The PDK used here is ASAP7 with modified .lib files: the timing, capacitance and power values were changed, while the .lef, .gds and wire RC files are unchanged. All results below are for the modified .lib, and differ from what the original PDK gives.

## src/rtl/spi_pkg.sv

```systemverilog
// Shared constants for the SPI responder: default frame width, FSM states, SPI mode codes.
package spi_pkg;

  localparam int SPI_DATA_W = 8;

  typedef enum logic {
    ST_IDLE   = 1'b0,
    ST_ACTIVE = 1'b1
  } spi_state_t;

  // Mode code is {cpol, cpha}
  localparam logic [1:0] SPI_MODE0 = 2'b00;
  localparam logic [1:0] SPI_MODE1 = 2'b01;
  localparam logic [1:0] SPI_MODE2 = 2'b10;
  localparam logic [1:0] SPI_MODE3 = 2'b11;

endpackage

```

## src/rtl/spi_sync_edge.sv

```systemverilog
// N-flop synchroniser for an async pin with one-cycle rise/fall pulses; pulse appears STAGES cycles
// after the pin changes, no backpressure.
module spi_sync_edge #(
  parameter int   STAGES  = 2,
  parameter logic RST_VAL = 1'b0
) (
  input  logic clk,
  input  logic rst_n,
  input  logic din,
  output logic rise,
  output logic fall
);

  logic [STAGES-1:0] sync;
  logic              sync_d;

  always_ff @(posedge clk or negedge rst_n) begin
    if (!rst_n) begin
      sync   <= {STAGES{RST_VAL}};
      sync_d <= RST_VAL;
    end else begin
      sync   <= {sync[STAGES-2:0], din};
      sync_d <= sync[STAGES-1];
    end
  end

  assign rise = sync[STAGES-1] & ~sync_d;
  assign fall = ~sync[STAGES-1] & sync_d;

endmodule

```

## src/rtl/spi_slave_shifter.sv

```systemverilog
// SPI responder shifter in the PCLK domain, modes 0-3, MSB/LSB first; pin-to-action SYNC_STAGES+1 cycles.
// TX: 1-entry buffer (valid/ready), RX: level-valid holding register; SPI_SLV_OVR_EN adds sticky overrun.
module spi_slave_shifter
  import spi_pkg::*;
#(
  parameter int DATA_W      = SPI_DATA_W,
  parameter int SYNC_STAGES = 2
) (
  input  logic              PCLK,
  input  logic              PRESET_n,
  input  logic              spi_en_i,
  input  logic              cpol_i,
  input  logic              cpha_i,
  input  logic              lsbfe_i,
  input  logic              sclk_i,
  input  logic              ss_i,
  input  logic              mosi_i,
  output logic              miso_o,
  output logic              miso_oe_o,
  input  logic [DATA_W-1:0] tx_data_i,
  input  logic              tx_valid_i,
  output logic              tx_ready_o,
  output logic [DATA_W-1:0] rx_data_o,
  output logic              rx_valid_o,
  input  logic              rx_ready_i,
  output logic              busy_o
`ifdef SPI_SLV_OVR_EN
  ,
  output logic              ovr_o,
  input  logic              ovr_clr_i
`endif
);

  localparam int CNT_W = (DATA_W > 1) ? $clog2(DATA_W) : 1;
  localparam logic [CNT_W-1:0] LAST_BIT = CNT_W'(DATA_W - 1);

  spi_state_t        state;
  logic              cpol_q, cpha_q, lsbfe_q;
  logic [DATA_W-1:0] sreg, tx_buf, load_word, rx_shift;
  logic [CNT_W-1:0]  cnt;
  logic              tx_full;
  logic              sclk_rise, sclk_fall, ss_rise, ss_fall, mosi_s;
  logic              lead_edge, trail_edge, sample_edge, shift_edge;
  logic              start, stop, word_done, reload, tx_accept, tx_consume, head;
  logic [SYNC_STAGES-1:0] mosi_sync;

  spi_sync_edge #(.STAGES(SYNC_STAGES), .RST_VAL(1'b0)) u_sclk_sync (
    .clk(PCLK), .rst_n(PRESET_n), .din(sclk_i), .rise(sclk_rise), .fall(sclk_fall)
  );

  spi_sync_edge #(.STAGES(SYNC_STAGES), .RST_VAL(1'b1)) u_ss_sync (
    .clk(PCLK), .rst_n(PRESET_n), .din(ss_i), .rise(ss_rise), .fall(ss_fall)
  );

  // Same depth as the sclk path so the sampled bit lines up with its edge pulse
  always_ff @(posedge PCLK or negedge PRESET_n) begin
    if (!PRESET_n) mosi_sync <= '0;
    else           mosi_sync <= {mosi_sync[SYNC_STAGES-2:0], mosi_i};
  end
  assign mosi_s = mosi_sync[SYNC_STAGES-1];

  assign lead_edge   = cpol_q ? sclk_fall : sclk_rise;
  assign trail_edge  = cpol_q ? sclk_rise : sclk_fall;
  assign sample_edge = cpha_q ? trail_edge : lead_edge;
  assign shift_edge  = cpha_q ? lead_edge : trail_edge;

  assign start      = ss_fall & spi_en_i;
  assign stop       = ss_rise | ~spi_en_i;
  assign word_done  = (state == ST_ACTIVE) & ~stop & sample_edge & (cnt == LAST_BIT);
  assign reload     = ((state == ST_IDLE) & start) | word_done;
  assign tx_accept  = tx_valid_i & tx_ready_o;
  assign tx_consume = reload & tx_full;
  assign load_word  = tx_full ? tx_buf : '0;

  // Sampling advances the register, so the outgoing head is always the next bit to present
  assign rx_shift = lsbfe_q ? {mosi_s, sreg[DATA_W-1:1]} : {sreg[DATA_W-2:0], mosi_s};
  assign head     = lsbfe_q ? sreg[0] : sreg[DATA_W-1];

  assign tx_ready_o = ~tx_full;
  assign busy_o     = (state == ST_ACTIVE);
  assign miso_oe_o  = (state == ST_ACTIVE);

  always_ff @(posedge PCLK or negedge PRESET_n) begin
    if (!PRESET_n) begin
      state      <= ST_IDLE;
      cpol_q     <= 1'b0;
      cpha_q     <= 1'b0;
      lsbfe_q    <= 1'b0;
      sreg       <= '0;
      cnt        <= '0;
      miso_o     <= 1'b0;
      tx_buf     <= '0;
      tx_full    <= 1'b0;
      rx_data_o  <= '0;
      rx_valid_o <= 1'b0;
`ifdef SPI_SLV_OVR_EN
      ovr_o      <= 1'b0;
`endif
    end else begin
      if (tx_accept) tx_buf <= tx_data_i;
      tx_full <= (tx_full & ~tx_consume) | tx_accept;
      if (rx_ready_i) rx_valid_o <= 1'b0;
`ifdef SPI_SLV_OVR_EN
      if (ovr_clr_i) ovr_o <= 1'b0;
`endif
      case (state)
        ST_IDLE: begin
          cpol_q  <= cpol_i;
          cpha_q  <= cpha_i;
          lsbfe_q <= lsbfe_i;
          cnt     <= '0;
          miso_o  <= 1'b0;
          if (start) begin
            state  <= ST_ACTIVE;
            sreg   <= load_word;
            miso_o <= cpha_i ? 1'b0 : (lsbfe_i ? load_word[0] : load_word[DATA_W-1]);
          end
        end
        ST_ACTIVE: begin
          if (stop) begin
            state  <= ST_IDLE;
            cnt    <= '0;
            miso_o <= 1'b0;
          end else if (sample_edge) begin
            if (word_done) begin
              cnt  <= '0;
              sreg <= load_word;
`ifdef SPI_SLV_OVR_EN
              if (rx_valid_o && !rx_ready_i) begin
                ovr_o <= 1'b1;
              end else begin
                rx_data_o  <= rx_shift;
                rx_valid_o <= 1'b1;
              end
`else
              rx_data_o  <= rx_shift;
              rx_valid_o <= 1'b1;
`endif
            end else begin
              cnt  <= cnt + 1'b1;
              sreg <= rx_shift;
            end
          end else if (shift_edge) begin
            miso_o <= head;
          end
        end
        default: state <= ST_IDLE;
      endcase
    end
  end

endmodule

```

## config.mk

```make
export PLATFORM = asap7
export DESIGN_NAME = spi_slave_shifter
export DESIGN_NICKNAME = d
export VERILOG_FILES = /design/src/rtl/spi_pkg.sv /design/src/rtl/spi_sync_edge.sv /design/src/rtl/spi_slave_shifter.sv
export SDC_FILE = /design/constraint.sdc
export NUM_CORES = 1
export LEC_CHECK = 0
export BC_NLDM_LIB_FILES = /design/modified/asap7sc7p5t_AO_RVT_FF_nldm_211120.lib /design/modified/asap7sc7p5t_INVBUF_RVT_FF_nldm_220122.lib /design/modified/asap7sc7p5t_OA_RVT_FF_nldm_211120.lib /design/modified/asap7sc7p5t_SIMPLE_RVT_FF_nldm_211120.lib /design/modified/asap7sc7p5t_SEQ_RVT_FF_nldm_220123.lib
export BUFFER_PORTS_ARGS = -buffer_cell BUFx4_ASAP7_75t_R
export CORE_MARGIN = 1
export CORE_UTILIZATION = 52
export CORNER = BC
export CTS_CLUSTER_DIAMETER = 50
export DETAILED_ROUTE_END_ITERATION = 8
export PLACE_DENSITY = 0.7
export SYNTH_ARGS = -nofsm -noshare
export SYNTH_HDL_FRONTEND = slang
export SYNTH_SLANG_ARGS = --single-unit
```

## constraint.sdc

```tcl
# times in ps, capacitances in fF
create_clock -name PCLK -period 250 [get_ports PCLK]
set_clock_uncertainty 15 [all_clocks]
set_input_delay 50 -clock PCLK [delete_from_list [all_inputs] [get_ports PCLK]]
set_output_delay 50 -clock PCLK [all_outputs]
set_load 5 [all_outputs]
```

## asap7_excerpts/config.mk

```make
# Excerpt of asap7/config.mk
# The design's config.mk overrides what is set with ?=.
export DONT_USE_CELLS          = *x1p*_ASAP7* *xp*_ASAP7*
export DONT_USE_CELLS          += SDF* ICG*
export PLACE_DENSITY ?= 0.60
export MIN_ROUTING_LAYER       ?= M2
export MIN_CLK_ROUTING_LAYER   ?= M4
export MAX_ROUTING_LAYER       ?= M7
```

## asap7_excerpts/tech.lef

```lef
# Excerpt of asap7/lef/asap7_tech_1x_201209.lef
LAYER M1
  TYPE ROUTING ;
  DIRECTION VERTICAL ;
  PITCH 0.036 ;
  WIDTH 0.018 ;
END M1
LAYER M2
  TYPE ROUTING ;
  DIRECTION HORIZONTAL ;
  WIDTH 0.018 ;
  PITCH 0.045 0.036 ;
END M2
LAYER M3
  TYPE ROUTING ;
  DIRECTION VERTICAL ;
  PITCH 0.036 ;
  WIDTH 0.018 ;
END M3
LAYER M4
  TYPE ROUTING ;
  DIRECTION HORIZONTAL ;
  PITCH 0.048 ;
  WIDTH 0.024 ;
END M4
LAYER M5
  TYPE ROUTING ;
  DIRECTION VERTICAL ;
  PITCH 0.048 ;
  WIDTH 0.024 ;
END M5
LAYER M6
  TYPE ROUTING ;
  DIRECTION HORIZONTAL ;
  PITCH 0.064 ;
  WIDTH 0.032 ;
END M6
LAYER M7
  TYPE ROUTING ;
  DIRECTION VERTICAL ;
  PITCH 0.064 ;
  WIDTH 0.032 ;
  TYPE ROUTING ;
  DIRECTION VERTICAL ;
END M7
# Excerpt of asap7/lef/asap7sc7p5t_28_R_1x_220121a.lef
SITE asap7sc7p5t
  CLASS CORE ;
  SIZE 0.054 BY 0.270 ;
END asap7sc7p5t
```

## asap7_excerpts/setRC.tcl

```tcl
# Excerpt of asap7/setRC.tcl
# kohm/um and fF/um, for estimates until the routed wires are extracted.
set_layer_rc -layer M2 -resistance 4.62311E-02 -capacitance 1.84542E-01
set_layer_rc -layer M3 -resistance 3.63251E-02 -capacitance 1.53955E-01
set_layer_rc -layer M4 -resistance 2.03083E-02 -capacitance 1.89434E-01
set_layer_rc -layer M5 -resistance 1.93005E-02 -capacitance 1.71593E-01
set_layer_rc -layer M6 -resistance 1.18619E-02 -capacitance 1.76146E-01
set_layer_rc -layer M7 -resistance 1.25311E-02 -capacitance 1.47030E-01
set_wire_rc -signal -resistance 3.23151E-02 -capacitance 1.73323E-01
set_wire_rc -clock -resistance 5.13971E-02 -capacitance 1.44549E-01
```

## asap7_excerpts/modified/cells.lib

```liberty
/* Modified .lib (not the original ASAP7 values) */
/* An excerpt, not the whole library; the values are the modified ones that the flow read. Cells:
   for some kinds of gate, the type with the most total area after synthesis of run 1. It also
   covers part of the worst setup path after layout of run 1. Some of that path's arcs have their
   delay table, with only the index points near the path's slews and loads. The other tables are
   samples, cut to their first index points. All files have the units and conditions of the first.
   Everything else is left out. */
/* /design/modified/asap7sc7p5t_AO_RVT_FF_nldm_211120.lib (modified) */
library (asap7sc7p5t_AO_RVT_FF_nldm_211120) {
  delay_model : table_lookup;
  capacitive_load_unit (1,ff);
  leakage_power_unit : "1pW";
  time_unit : "1ps";
  voltage_unit : "1V";
  nom_voltage : 0.77;
  lu_table_template (delay_template_7x7_x1) {
    variable_1 : input_net_transition;
    variable_2 : total_output_net_capacitance;
  }
  cell (AOI211x1_ASAP7_75t_R) {
    area : 0.17496;
    leakage_power () {
      value : 98.3207;
    }
    pin (Y) {
      direction : output;
      function : "(!A1 * !B * !C) + (!A2 * !B * !C)";
      timing () {
        related_pin : "A1";
        timing_sense : negative_unate;
        timing_type : combinational;
        cell_rise (delay_template_7x7_x1) {
          index_1 ("5, 10");
          index_2 ("0.72, 1.44");
          values ( \
            "8.47145, 10.8962", \
            "9.39611, 11.832" \
          );
        }
      }
    }
    pin (A1) {
      direction : input;
      capacitance : 1.24545;
    }
    pin (A2) {
      direction : input;
      capacitance : 1.35592;
    }
    pin (B) {
      direction : input;
      capacitance : 1.3261;
    }
    pin (C) {
      direction : input;
      capacitance : 1.44116;
    }
  }
}
/* /design/modified/asap7sc7p5t_INVBUF_RVT_FF_nldm_220122.lib (modified) */
library (asap7sc7p5t_INVBUF_RVT_FF_nldm_211120) {
  lu_table_template (delay_template_7x7_x1) {
    variable_1 : input_net_transition;
    variable_2 : total_output_net_capacitance;
  }
  cell (BUFx2_ASAP7_75t_R) {
    area : 0.0729;
    leakage_power () {
      value : 133.077;
    }
    pin (Y) {
      direction : output;
      function : "A";
    }
    pin (A) {
      direction : input;
      capacitance : 0.790548;
    }
  }
  cell (BUFx4_ASAP7_75t_R) {
    area : 0.10206;
    pin (Y) {
      direction : output;
      function : "A";
      timing () {
        related_pin : "A";
        timing_sense : positive_unate;
        timing_type : combinational;
        cell_rise (delay_template_7x7_x1) {
          index_1 ("10, 20, 40");
          index_2 ("2.88, 5.76");
          values ( \
            "21.4422, 24.4465", \
            "24.8703, 27.78", \
            "30.5671, 33.5236" \
          );
        }
      }
    }
    pin (A) {
      direction : input;
      capacitance : 0.797293;
    }
  }
  cell (BUFx6f_ASAP7_75t_R) {
    area : 0.1458;
    pin (Y) {
      direction : output;
      function : "A";
      timing () {
        related_pin : "A";
        timing_sense : positive_unate;
        timing_type : combinational;
        cell_rise (delay_template_7x7_x1) {
          index_1 ("5, 10, 20, 40");
          index_2 ("5.76, 11.52, 23.04");
          values ( \
            "14.1661, 17.3974, 23.3321", \
            "15.8898, 19.093, 25.0253", \
            "18.7001, 21.9172, 27.8854", \
            "22.5733, 25.871, 31.8372" \
          );
        }
      }
    }
    pin (A) {
      direction : input;
      capacitance : 1.82643;
    }
  }
  cell (INVx1_ASAP7_75t_R) {
    area : 0.04374;
    leakage_power () {
      value : 41.0964;
    }
    pin (Y) {
      direction : output;
      function : "!A";
    }
    pin (A) {
      direction : input;
      capacitance : 0.69739;
    }
  }
  cell (INVx3_ASAP7_75t_R) {
    area : 0.0729;
    pin (Y) {
      direction : output;
      function : "!A";
      timing () {
        related_pin : "A";
        timing_sense : negative_unate;
        timing_type : combinational;
        cell_rise (delay_template_7x7_x1) {
          index_1 ("20, 40");
          index_2 ("1.44, 2.88");
          values ( \
            "6.78939, 8.90248", \
            "8.99782, 11.9013" \
          );
        }
      }
    }
    pin (A) {
      direction : input;
      capacitance : 1.99864;
    }
  }
}
/* /design/modified/asap7sc7p5t_OA_RVT_FF_nldm_211120.lib (modified) */
library (asap7sc7p5t_OA_RVT_FF_nldm_211120) {
  lu_table_template (delay_template_7x7_x1) {
    variable_1 : input_net_transition;
    variable_2 : total_output_net_capacitance;
  }
  power_lut_template (power_template_7x7_x1) {
    variable_1 : input_transition_time;
    variable_2 : total_output_net_capacitance;
  }
  cell (OA21x2_ASAP7_75t_R) {
    area : 0.10206;
    leakage_power () {
      value : 171.67;
    }
    pin (Y) {
      direction : output;
      function : "(A1 * B) + (A2 * B)";
      timing () {
        related_pin : "A1";
        timing_sense : positive_unate;
        timing_type : combinational;
        cell_rise (delay_template_7x7_x1) {
          index_1 ("5, 10");
          index_2 ("1.44, 2.88");
          values ( \
            "24.9326, 28.9666", \
            "27.2623, 31.2973" \
          );
        }
      }
      internal_power () {
        related_pin : "B";
        when : "(!A1 * A2)";
        rise_power (power_template_7x7_x1) {
          index_1 ("5, 10");
          index_2 ("1.44, 2.88");
          values ( \
            "0.214467, 0.224392", \
            "0.208639, 0.217906" \
          );
        }
      }
    }
    pin (A1) {
      direction : input;
      capacitance : 0.816231;
    }
    pin (A2) {
      direction : input;
      capacitance : 0.856007;
    }
    pin (B) {
      direction : input;
      capacitance : 0.839944;
    }
  }
}
/* /design/modified/asap7sc7p5t_SIMPLE_RVT_FF_nldm_211120.lib (modified) */
library (asap7sc7p5t_SIMPLE_RVT_FF_nldm_250407) {
  lu_table_template (delay_template_7x7) {
    variable_1 : input_net_transition;
    variable_2 : total_output_net_capacitance;
  }
  power_lut_template (power_template_7x7) {
    variable_1 : input_transition_time;
    variable_2 : total_output_net_capacitance;
  }
  cell (AND2x2_ASAP7_75t_R) {
    area : 0.08748;
    cell_leakage_power : 82.2506;
    leakage_power () {
      value : 82.2506;
    }
    pin (Y) {
      direction : output;
      function : "(A * B)";
      timing () {
        related_pin : "A";
        timing_sense : positive_unate;
        timing_type : combinational;
        cell_rise (delay_template_7x7) {
          index_1 ("5, 10, 20");
          index_2 ("1.44, 2.88");
          values ( \
            "12.6074, 14.7662", \
            "13.4489, 15.6056", \
            "14.9508, 17.1189" \
          );
        }
      }
    }
    pin (A) {
      direction : input;
      capacitance : 0.661667;
    }
    pin (B) {
      direction : input;
      capacitance : 0.675103;
    }
  }
  cell (NAND2x1_ASAP7_75t_R) {
    area : 0.08748;
    cell_leakage_power : 82.5158;
    leakage_power () {
      value : 82.5158;
    }
    pin (Y) {
      direction : output;
      function : "(!A) + (!B)";
      timing () {
        related_pin : "A";
        timing_sense : negative_unate;
        timing_type : combinational;
        cell_rise (delay_template_7x7) {
          index_1 ("5, 10, 20");
          index_2 ("0.72, 1.44, 2.88");
          values ( \
            "7.52229, 9.46448, 13.2398", \
            "9.11216, 11.066, 14.867", \
            "11.9255, 14.2502, 18.2011" \
          );
        }
      }
      internal_power () {
        related_pin : "B";
        rise_power (power_template_7x7) {
          index_1 ("5, 10, 20");
          index_2 ("0.72, 1.44");
          values ( \
            "0.277121, 0.302983", \
            "0.252751, 0.275189", \
            "0.244135, 0.257559" \
          );
        }
      }
    }
    pin (A) {
      direction : input;
      capacitance : 1.31636;
    }
    pin (B) {
      direction : input;
      capacitance : 1.31827;
    }
  }
  cell (NOR2x1_ASAP7_75t_R) {
    area : 0.08748;
    cell_leakage_power : 50.4602;
    leakage_power () {
      value : 50.4602;
    }
    pin (Y) {
      direction : output;
      function : "(!A * !B)";
      timing () {
        related_pin : "A";
        timing_sense : negative_unate;
        timing_type : combinational;
        cell_rise (delay_template_7x7) {
          index_1 ("5, 10, 20");
          index_2 ("0.72, 1.44, 2.88");
          values ( \
            "7.34494, 9.38989, 13.3896", \
            "8.66425, 10.7745, 14.7941", \
            "10.3639, 12.8799, 17.3464" \
          );
        }
      }
    }
    pin (A) {
      direction : input;
      capacitance : 1.31822;
    }
    pin (B) {
      direction : input;
      capacitance : 1.33607;
    }
  }
  cell (OR3x1_ASAP7_75t_R) {
    area : 0.08748;
    cell_leakage_power : 138.333;
    leakage_power () {
      value : 138.333;
    }
    pin (Y) {
      direction : output;
      function : "(A) + (B) + (C)";
      timing () {
        related_pin : "A";
        timing_sense : positive_unate;
        timing_type : combinational;
        cell_rise (delay_template_7x7) {
          index_1 ("5, 10");
          index_2 ("0.72, 1.44");
          values ( \
            "8.08828, 9.77354", \
            "9.22768, 10.9151" \
          );
        }
      }
    }
    pin (A) {
      direction : input;
      capacitance : 0.843267;
    }
    pin (B) {
      direction : input;
      capacitance : 0.791011;
    }
    pin (C) {
      direction : input;
      capacitance : 0.833686;
    }
  }
  cell (TIEHIx1_ASAP7_75t_R) {
    area : 0.04374;
    cell_leakage_power : 0.778361;
    leakage_power () {
      value : 0.778361;
    }
    pin (H) {
      direction : output;
      function : "1";
    }
  }
  cell (XNOR2x2_ASAP7_75t_R) {
    area : 0.16038;
    cell_leakage_power : 245.44;
    leakage_power () {
      value : 245.44;
    }
    pin (Y) {
      direction : output;
      function : "(A * B) + (!A * !B)";
      timing () {
        related_pin : "A";
        timing_sense : non_unate;
        timing_type : combinational;
        cell_rise (delay_template_7x7) {
          index_1 ("5, 10, 20");
          index_2 ("1.44, 2.88");
          values ( \
            "20.9427, 23.2327", \
            "22.1096, 24.4051", \
            "24.152, 26.4446" \
          );
        }
      }
    }
    pin (A) {
      direction : input;
      capacitance : 1.13635;
    }
    pin (B) {
      direction : input;
      capacitance : 1.06506;
    }
  }
}
/* /design/modified/asap7sc7p5t_SEQ_RVT_FF_nldm_220123.lib (modified) */
library (asap7sc7p5t_SEQ_RVT_FF_nldm_220123) {
  lu_table_template (delay_template_7x7) {
    variable_1 : input_net_transition;
    variable_2 : total_output_net_capacitance;
  }
  power_lut_template (passive_power_template_7x1) {
    variable_1 : input_transition_time;
  }
  cell (DFFASRHQNx1_ASAP7_75t_R) {
    area : 0.37908;
    leakage_power () {
      value : 217.365;
    }
    pin (QN) {
      direction : output;
      function : "IQN";
      timing () {
        related_pin : "CLK";
        timing_sense : non_unate;
        timing_type : rising_edge;
        cell_fall (delay_template_7x7) {
          index_1 ("20, 40, 80");
          index_2 ("2.88, 5.76");
          values ( \
            "53.6541, 63.7665", \
            "57.9985, 68.1192", \
            "63.7859, 73.9019" \
          );
        }
      }
    }
    pin (CLK) {
      direction : input;
      capacitance : 0.709444;
      internal_power () {
        when : "(!D * !RESETN * !SETN * !QN)";
        rise_power (passive_power_template_7x1) {
          index_1 ("5, 10, 20");
          values ( \
            "0.438195, 0.431855, 0.425713" \
          );
        }
      }
    }
    pin (D) {
      direction : input;
      capacitance : 0.879035;
    }
    pin (RESETN) {
      direction : input;
      capacitance : 1.1321;
    }
    pin (SETN) {
      direction : input;
      capacitance : 1.64189;
    }
    ff (IQN,IQNN) {
      clear : "!SETN";
      clocked_on : "CLK";
      next_state : "!D";
      preset : "!RESETN";
    }
  }
}
```

Results with the modified .lib:
* Use of the excerpt's cells after synthesis of run 1
** Cells by type
- DFFASRHQNx1 :: number 42, area 15.921 µm²
- OA21x2 :: number 26, area 2.654 µm²
- NAND2x1 :: number 28, area 2.449 µm²
- AOI211x1 :: number 9, area 1.575 µm²
- INVx1 :: number 29, area 1.268 µm²
- AND2x2 :: number 12, area 1.050 µm²
- BUFx2 :: number 6, area 0.437 µm²
- XNOR2x2 :: number 2, area 0.321 µm²
- NOR2x1 :: number 3, area 0.262 µm²
- OR3x1 :: number 3, area 0.262 µm²
- BUFx6f :: number 1, area 0.146 µm²
- INVx3 :: number 1, area 0.073 µm²
- TIEHIx1 :: number 1, area 0.044 µm²
- types not in the excerpt (18) :: number 44, area 5.176 µm²
- total :: number 207, area 31.639 µm²

* Worst setup path after layout of run 1, arc by arc
With extracted wires. A load is pins plus wire; the timer also models wire resistance, so a delay can differ from the table's value at that load.
** Launch
- Kind :: reg2out
- Clock arrival at the launching flip-flop :: 50.5 ps
** Arcs
- DFFASRHQNx1 :: timing arc CLK -> QN, transitions rise -> fall, wire delay to the input 0.0 ps, input transition 41.7 ps, fanout 2, output load 4.18 fF, arc delay 62.5 ps, output arrival 113.0 ps
- INVx3 :: timing arc A -> Y, transitions fall -> rise, wire delay to the input 0.6 ps, input transition 36.7 ps, fanout 2, output load 2.82 fF, arc delay 11.2 ps, output arrival 124.8 ps
- BUFx6f :: timing arc A -> Y, transitions rise -> rise, wire delay to the input 0.2 ps, input transition 13.5 ps, fanout 20, output load 20.89 fF, arc delay 22.0 ps, output arrival 147.0 ps
- BUFx4 :: timing arc A -> Y, transitions rise -> rise, wire delay to the input 5.6 ps, input transition 34.1 ps, fanout 1, output load 5.16 fF, arc delay 31.1 ps, output arrival 183.7 ps
** End of the path
- Arrival :: 184.1 ps
- Data required time :: 185.0 ps
- Path slack :: 0.9 ps

Results with the modified .lib:
==> results_dict.tcl, run 1 <==
set metrics [dict create \
    synthCells 207 \
    grt_pass1_wl_um 820 \
    syn-cell-area_um2 31.6 \
    path_buf_inv 3 \
    cts_root_buf "BUFx2" \
    first_iter_violations 27 \
    rows 28 \
    core_area_um2 58.4 \
    maxCapViolCount 0 \
    routed_via_density 5.65 \
    worstSetupEndpointType "output pin" \
    route.detailed.drc 0 \
    syn_to_final_growth_pct 27.1 \
    hold_viol_final 0 \
    hp-class "input port to asynchronous set/reset pin" \
    period_needed_ps 249 \
    gp_congestion 0.575 \
    clkTransAtPathRegs_ps 42 \
    status "complete, no violations" \
    synth_cell_type_count 31 \
    ant_nets 0 \
    cpMaxStageDelayCell "DFFASRHQNx1" \
    cts_buffer_depth 2 \
    place_worst_setup_slack_ps 5.03 \
    path_cells "INVx3, BUFx6f, BUFx4" \
    post-dp-hpwl_um 353 \
    die_x_um 9.80 \
    critPathTopFamily "buffers and inverters" \
    arrival_ps 184 \
    final_nets 317 \
    grtUsagem3_pct 12.7 \
    placed_area_um2 37.9 \
    final.setup.tns_ps 0 \
    fin_crit_sh_pct 99.6 \
    slowest_delay_ps 63 \
    busiest_layer "M2" \
    critical_path_class "register to output pin" \
    cts_tree "done" \
    grt_max_degree 43 \
    cts_sinks 42 \
    vdd_drop_max_uv 5520 \
    powerDensity_mw_per_mm2 24600 \
    rsz0062_at_grt "true" \
    yosysSeqAreaShare_pct 50.3 \
    stdcell_area_um2 40.2 \
    fmax_ghz 4.01 \
    worstSetupStartpointType "register" \
    crit_fanout 20 \
    route.final.wire_length_um 483 \
    dieArea_um2 96.0 \
    clk_latency_ps 52 \
    yosys_warnings 1 \
    wl_per_cell_um 1.36 \
    layout_setup_ws_ps 0.899 \
    io_pins 32 \
    crit_required_ps 185 \
    cts_inserted_buffers 5 \
    slew_headroom_pct 56.4 \
    ys_seq_elements 42 \
    drv_slew 0 \
    die_h_um 9.80 \
    worstMarginPinSlew_ps 140 \
    start_util_pct 54.2 \
    grtUsageTotal_pct 6.55 \
    h-tree-depth 2 \
    drt-pass1-iter-count 3 \
    antenna_cells 0 \
    syn_avg_cell_area_um2 0.153 \
    m4_usage_pct 2.89 \
    io_buffer_count 31 \
    grt_pass1_vias 1940 \
    setup_viol 0 \
    drive_above_1_share_pct 40.5 \
    m2_usage_pct 14.4 \
    vias 2007 \
    leakage_nw 26.1 \
    grt_overflow 0 \
]
per-stage QoR:
| step | utilization, % | instances | power (mW) | hold slack [ps] |
|---|---|---|---|---|
| 6_report | 68.9 | 355 | 0.988 | 1.27 |
| 4_1_cts | 68.6 | 353 | 0.990 | 4.53 |
| 3_3_place_gp | 65.0 | 330 | 0.800 | 17.8 |
| 3_5_place_dp | 65.0 | 330 | 0.802 | 17.9 |
| 5_1_grt | 68.9 | 355 | 1.02 | 2.89 |
| 2_1_floorplan | - | 248 | 0.740 | 7.92 |
cell usage after synthesis, drive strengths merged:
cell type,count,area share [%]
AND4,1,0.32
AOI211,9,5.0
OA211,1,0.37
INV,30,4.2
OAI21,1,0.37
DFFASRHQN,42,50
AND2,12,3.3
BUF,12,3.4
XNOR2,3,1.6
NAND2,29,8.2
TIEHI,1,0.14
OA22,8,3.7
OR3,5,1.5
AO21,15,4.1
AOI21,1,0.37
AND3,1,0.28
AO32,1,0.37
OR4,2,0.69
XOR2,2,1.1
AO211,2,1.5
NOR2,3,0.83
OA21,26,8.4
kinds of logic after synthesis:
group | count (synthesis) | share of synthesized area, %
compound gates | 64 | 24.1
simple gates | 53 | 15.1
flops | 42 | 50.3
buf+inv | 42 | 7.65
xor+xnor | 5 | 2.63
other cells | 1 | 0.138
layout make-up:
type	count	area (µm²)
multi-input combinational	122	13.3
clock buffer	5	0.365
sequential	42	15.9
tap	56	1.63
tie	42	1.84
fill	320	18.2
inverter	30	1.34
clock inverter	3	0.496
timing repair buffer	55	5.32
path summary, 6_finish.rpt:
kind / slack [ps] / to / from / depth (start not counted)
worst max-delay path: 0.9 / busy_o / busy_o / 3
worst min-delay path: 1 / tx_buf[5] / PRESET_n / 2
worst max register to register: 1 / sreg[6] / cpol_q / 5
worst min register to register: 15 / mosi_sync[1] / mosi_sync[0] / 1
max in group asynchronous: 146 / u_ss_sync.sync_d / PRESET_n / 2
min in group PCLK: 6 / rx_valid_o / rx_ready_i / 3
power by group:
| part | leakage [nW] | total, mW | switching (mW) | internal, mW |
|---|---|---|---|---|
| logic | 19.9 | 0.358 | 0.167 | 0.191 |
| clock network | 0.615 | 0.181 | 0.116 | 0.0643 |
| registers | 5.65 | 0.450 | 0.0584 | 0.391 |
| total | 26.1 | 0.988 | 0.342 | 0.646 |
state kept, by name (all words and copies together), names as in the netlist, 2 cells and up:
name	flops
sreg	8
u_sclk_sync.sync	2
u_ss_sync.sync	2
mosi_sync	2
cnt	3
tx_buf	8
rx_data_o	8
layout by cell type, fill, tap and decap left out, types with 2 or more instances in the layout:
| master | n |
|---|---|
| OR3x2 | 2 |
| OA22x2 | 8 |
| BUFx2 | 17 |
| NOR2x1 | 3 |
| NAND2x1 | 27 |
| OA21x2 | 26 |
| INVx4 | 2 |
| NAND2x2 | 2 |
| BUFx6f | 4 |
| TIEHIx1 | 42 |
| OR3x1 | 3 |
| AO211x2 | 2 |
| INVx1 | 29 |
| BUFx4 | 31 |
| AO21x1 | 15 |
| DFFASRHQNx1 | 42 |
| BUFx3 | 8 |
| AND2x2 | 12 |
| AOI211x1 | 9 |
| XNOR2x2 | 2 |
per-layer routing:
layer	part of all wire, %	wire (µm)
M2	39	190
M5	3.3	16
M4	9.3	45
M6	0	0
M7	0	0
M3	47	229
timing repair:
| item | in CTS | in global routing |
|---|---|---|
| gates cloned | 0 | 0 |
| pin swaps | 5 | 6 |
| setup endpoints to repair | 10 | 9 |
| hold endpoints to repair | 10 | 0 |
| resized for setup | 3 | 0 |
| hold buffers | 12 | 0 |
| setup buffers | 3 | 2 |
Power figures use the tool's default switching activity.
==> inputs of run 2 (changes only) <==
Clock period 250 ps to 289 ps, I/O delays scaled along.
Results with the modified .lib:
==> results_dict.tcl, run 2 (synthesis gave the netlist of run 1 again) <==
set metrics [dict create \
    worstMarginPinSlew_ps 118 \
    grt_overflow 0 \
    final_util_pct 66.1 \
    grt_pass1_vias 1919 \
    nFillCells 330 \
    cts_root_buf "BUFx2" \
    maxCapViolCount 0 \
    post-dp-hpwl_um 359 \
    arrival_ps 199 \
    grt_max_degree 43 \
    status "complete, no violations" \
    drt-pass1-iter-count 3 \
    grt_pass1_wl_um 836 \
    start_util_pct 54.2 \
    cpMaxStageDelayCell "DFFASRHQNx1" \
    clk_latency_ps 51 \
    seq_area_um2 15.9 \
    first_iter_violations 28 \
    path_cells "INVx3, BUFx3, BUFx4" \
    die_h_um 9.80 \
    crit_required_ps 216 \
    cts_sinks 42 \
    slowest_delay_ps 64 \
    most-common-layout-cells "42 x DFFASRHQNx1, 42 x TIEHIx1, 31 x BUFx4" \
    antenna_cells 0 \
    die_x_um 9.80 \
    leakage_nw 23.8 \
    drive_above_1_share_pct 37.2 \
    rows 28 \
    drv_slew 0 \
    h-tree-depth 2 \
    io_buffer_count 31 \
    rsz0062_at_grt "false" \
    critical_path_class "register to output pin" \
    largest_registers "rx_data_o: 8 flops, sreg: 8 flops, tx_buf: 8 flops" \
    final.setup.tns_ps 0 \
    path_buf_inv 3 \
    io_pins 32 \
    hp-class "input port to asynchronous set/reset pin" \
    slew_headroom_pct 63.2 \
    syn_to_final_growth_pct 21.9 \
    powerDensity_mw_per_mm2 21700 \
    fmax_ghz 3.69 \
    fin_crit_sh_pct 93.9 \
    setup_viol 0 \
    route.final.wire_length_um 485 \
    hold_viol_final 0 \
    dpl.cell_count 329 \
    instances_no_fill 341 \
    wl_per_cell_um 1.42 \
    cts_buffer_depth 2 \
    worstSetupEndpointType "output pin" \
    route.detailed.drc 0 \
    multi_input_area_um2 13.3 \
    cts_inserted_buffers 5 \
    vdd_drop_max_uv 4870 \
    period_needed_ps 271 \
    cts_tree "done" \
    clkTransAtPathRegs_ps 41 \
    post-cts-setup-buffers 0 \
    gp_congestion 0.535 \
    grtUsageTotal_pct 6.66 \
    routed_via_density 5.84 \
    worstSetupStartpointType "register" \
    vias 1991 \
    crit_fanout 20 \
    ant_nets 0 \
    final_nets 303 \
    critPathTopFamily "buffers and inverters" \
    dieArea_um2 96.0 \
    core_area_um2 58.4 \
]
## run 2: repair_timing
item / in CTS / in global routing
hold buffers: 3 / 1
hold endpoints to repair: 3 / 1
resized for setup: 0 / 0
## run 2: power breakdown
part	internal (mW)	switching, mW	total (mW)	leakage (nW)
combinational	0.155	0.143	0.298	17.6
sequential	0.338	0.0511	0.389	5.65
clock	0.0519	0.0967	0.149	0.538
total	0.545	0.291	0.836	23.8
## run 2: cell type report
class,instances,area share [%]
clock buffer,5,0.945
multi-input combinational,122,34.4
sequential,42,41.3
tap,56,4.23
inverter,30,3.48
clock inverter,3,0.605
tie,42,4.76
timing repair buffer,41,10.3
## run 2: metrics by stage
step	instance area [µm²]	hold slack [ps]	power [mW]	setup WS, ps
finish	38.6	4.60	0.836	17.6
global route	38.6	0.890	0.861	10.9
CTS	38.5	0.863	0.839	19.3
detailed placement	37.7	17.9	0.694	40.0
global placement	37.7	17.7	0.693	40.6
floorplan	33.4	15.7	0.640	55.9
## run 2: metal layers
| metal | vias to the layer above | global-route usage [%] | wire length, µm |
|---|---|---|---|
| M4 | 20 | 3.02 | 44 |
| M5 | 0 | 2.10 | 13 |
| M3 | 83 | 12.6 | 230 |
| M7 | - | 0 | 0 |
| M6 | 0 | 0 | 0 |
| M1 | 784 | - | - |
| M2 | 1104 | 15.0 | 198 |
## run 2: final timing paths
check	startpoint	endpoint	slack [ps]	depth (start not counted)
min reg2reg	mosi_sync[0]	mosi_sync[1]	15	1
min	PRESET_n	rx_data_o[4]	5	1
max in group asynchronous	PRESET_n	u_ss_sync.sync_d	197	1
min in group PCLK	ss_i	u_ss_sync.sync[0]	5	2
max reg2reg	cpol_q	sreg[5]	30	6
max	busy_o	busy_o	18	3
==> inputs of run 3 (changes only) <==
Settings changed: CORE_UTILIZATION 52 to 30, PLACE_DENSITY 0.7 to 0.45.
Results with the modified .lib:
==> results_dict.tcl, run 3 (synthesis gave the netlist of run 1 again) <==
set metrics [dict create \
    cts_root_buf "BUFx2" \
    arrival_ps 198 \
    final_nets 307 \
    regToRegStartpoint "cpol_q" \
    final.setup.tns_ps 0 \
    grt_pass1_vias 1929 \
    grtUsageTotal_pct 5.03 \
    die_h_um 12.3 \
    gp_congestion 0.519 \
    ant_nets 0 \
    layout_setup_ws_ps 18.0 \
    crit_required_ps 216 \
    cts_tree "done" \
    r2r_end "sreg[5]" \
    p_sw_share_pct 35.1 \
    nFillCells 553 \
    netSwitchingPower_mw 0.296 \
    wl_m4_um 33 \
    vdd_drop_max_uv 4600 \
    grt_overflow 0 \
    leakage_nw 24.3 \
    grt_max_degree 43 \
    core_area_um2 102 \
    drv_slew 0 \
    io_buffer_count 31 \
    routed_via_density 5.53 \
    reg2regPathDepth 5 \
    cts_sinks 42 \
    period_needed_ps 271 \
    cts_buffer_depth 2 \
    clk_latency_ps 52 \
    worstSetupStartpointType "register" \
    drive_above_1_share_pct 38.1 \
    drt-pass1-iter-count 2 \
    setup_viol 0 \
    seq_power_share_pct 46.1 \
    worstMarginPinSlew_ps 123 \
    min_path_cells 2 \
    start_util_pct 31.0 \
    ctsResizeCount 0 \
    cts_inserted_buffers 5 \
    io_pins 32 \
    slew_headroom_pct 61.6 \
    hold_viol_final 0 \
    die_x_um 12.3 \
    route.final.wire_length_um 570 \
    clkTransAtPathRegs_ps 42 \
    slowest_delay_ps 61 \
    clock_power_share_pct 17.9 \
    rsz0062_at_grt "false" \
    path_cells "INVx3, BUFx3, BUFx4" \
    first_iter_violations 35 \
    r2r_slack_ps 34 \
    placed_area_um2 38.2 \
    fin_crit_sh_pct 93.8 \
    syn_to_final_growth_pct 24.8 \
    pwr-share-comb_pct 36.0 \
    cpMaxStageDelayCell "DFFASRHQNx1" \
    crit_fanout 20 \
    critPathTopFamily "buffers and inverters" \
    final_util_pct 38.7 \
    path_buf_inv 3 \
    maxCapViolCount 0 \
    largest_registers "rx_data_o: 8 flops, sreg: 8 flops, tx_buf: 8 flops" \
    dieArea_um2 151 \
    min_to "tx_full" \
    powerDensity_mw_per_mm2 21400 \
    critical_path_class "register to output pin" \
    h-tree-depth 2 \
    wl_per_cell_um 1.57 \
    most-common-layout-cells "42 x DFFASRHQNx1, 42 x TIEHIx1, 31 x BUFx4" \
    place_worst_setup_slack_ps 43.7 \
    stdcell_area_um2 39.5 \
    post-dp-hpwl_um 391 \
    fmax_ghz 3.69 \
    rows 37 \
    worstSetupEndpointType "output pin" \
    vias 2006 \
    p_total_mw 0.845 \
    route.detailed.drc 0 \
    wl_m3_um 257 \
    hp-class "input port to register" \
    grt_pass1_wl_um 957 \
    route.layer.m2.wl_um 259 \
    status "complete, no violations" \
    antenna_cells 0 \
    intPower_mw 0.549 \
    holdCritStartpoint "tx_valid_i" \
]
[run 3: stage by stage]
stage | hold WS [ps] | instances
6_report | 4.80 | 363
3_5_place_dp | 18.1 | 346
3_3_place_gp | 17.8 | 346
5_1_grt | 0.940 | 363
4_1_cts | 0.834 | 359
2_1_floorplan | 15.7 | 248
[run 3: power by group through the flow]
stage / logic [mW] / registers, mW / clock network (mW)
after floorplan: 0.244 / 0.396 / 0
final: 0.304 / 0.390 / 0.151
after detailed placement: 0.300 / 0.399 / 0
after global placement: 0.301 / 0.399 / 0
after CTS: 0.305 / 0.391 / 0.155
after global routing: 0.319 / 0.394 / 0.161
[run 3: cell type report]
class	instances	area (µm²)	area share, %
sequential	42	15.9	40.3
multi-input combinational	122	13.3	33.6
timing repair buffer	45	4.39	11.1
tap	74	2.16	5.46
tie	42	1.84	4.65
inverter	30	1.34	3.40
clock buffer	5	0.365	0.923
clock inverter	3	0.233	0.591
[run 3: what timing repair did]
action	in CTS	in global routing
endpoints found under the setup margin	2	0
setup buffers	1	0
hold endpoints to repair	4	4
hold buffers	4	4
[run 3: worst max path at each step]
stage | from | to | slack, ps | cells past startpoint
3_3_place_gp | cpol_q | sreg[4] | 44 | 5
4_1_cts | busy_o | busy_o | 16 | 3
6_report | busy_o | busy_o | 18 | 3
5_1_grt | busy_o | busy_o | 9 | 3
3_5_place_dp | cpol_q | sreg[2] | 44 | 5
2_1_floorplan | cpol_q | sreg[0] | 56 | 5
[run 3: worst reg2reg max path: cells and delay by family, from the launching register on]
family,cells,stage delay [ps]
AOI/OAI and AO/OA,2,88
xor gates and xnor gates,1,28
DFF,1,66
and+or+nand+nor,2,44
[run 3: routing by layer]
layer	track usage (%)	share of wire, %	vias to the layer above
M4	2.10	5.8	21
M7	0	0	-
M1	-	-	792
M2	12.2	45	1125
M6	0	0	0
M3	8.89	45	68
M5	1.73	3.3	0
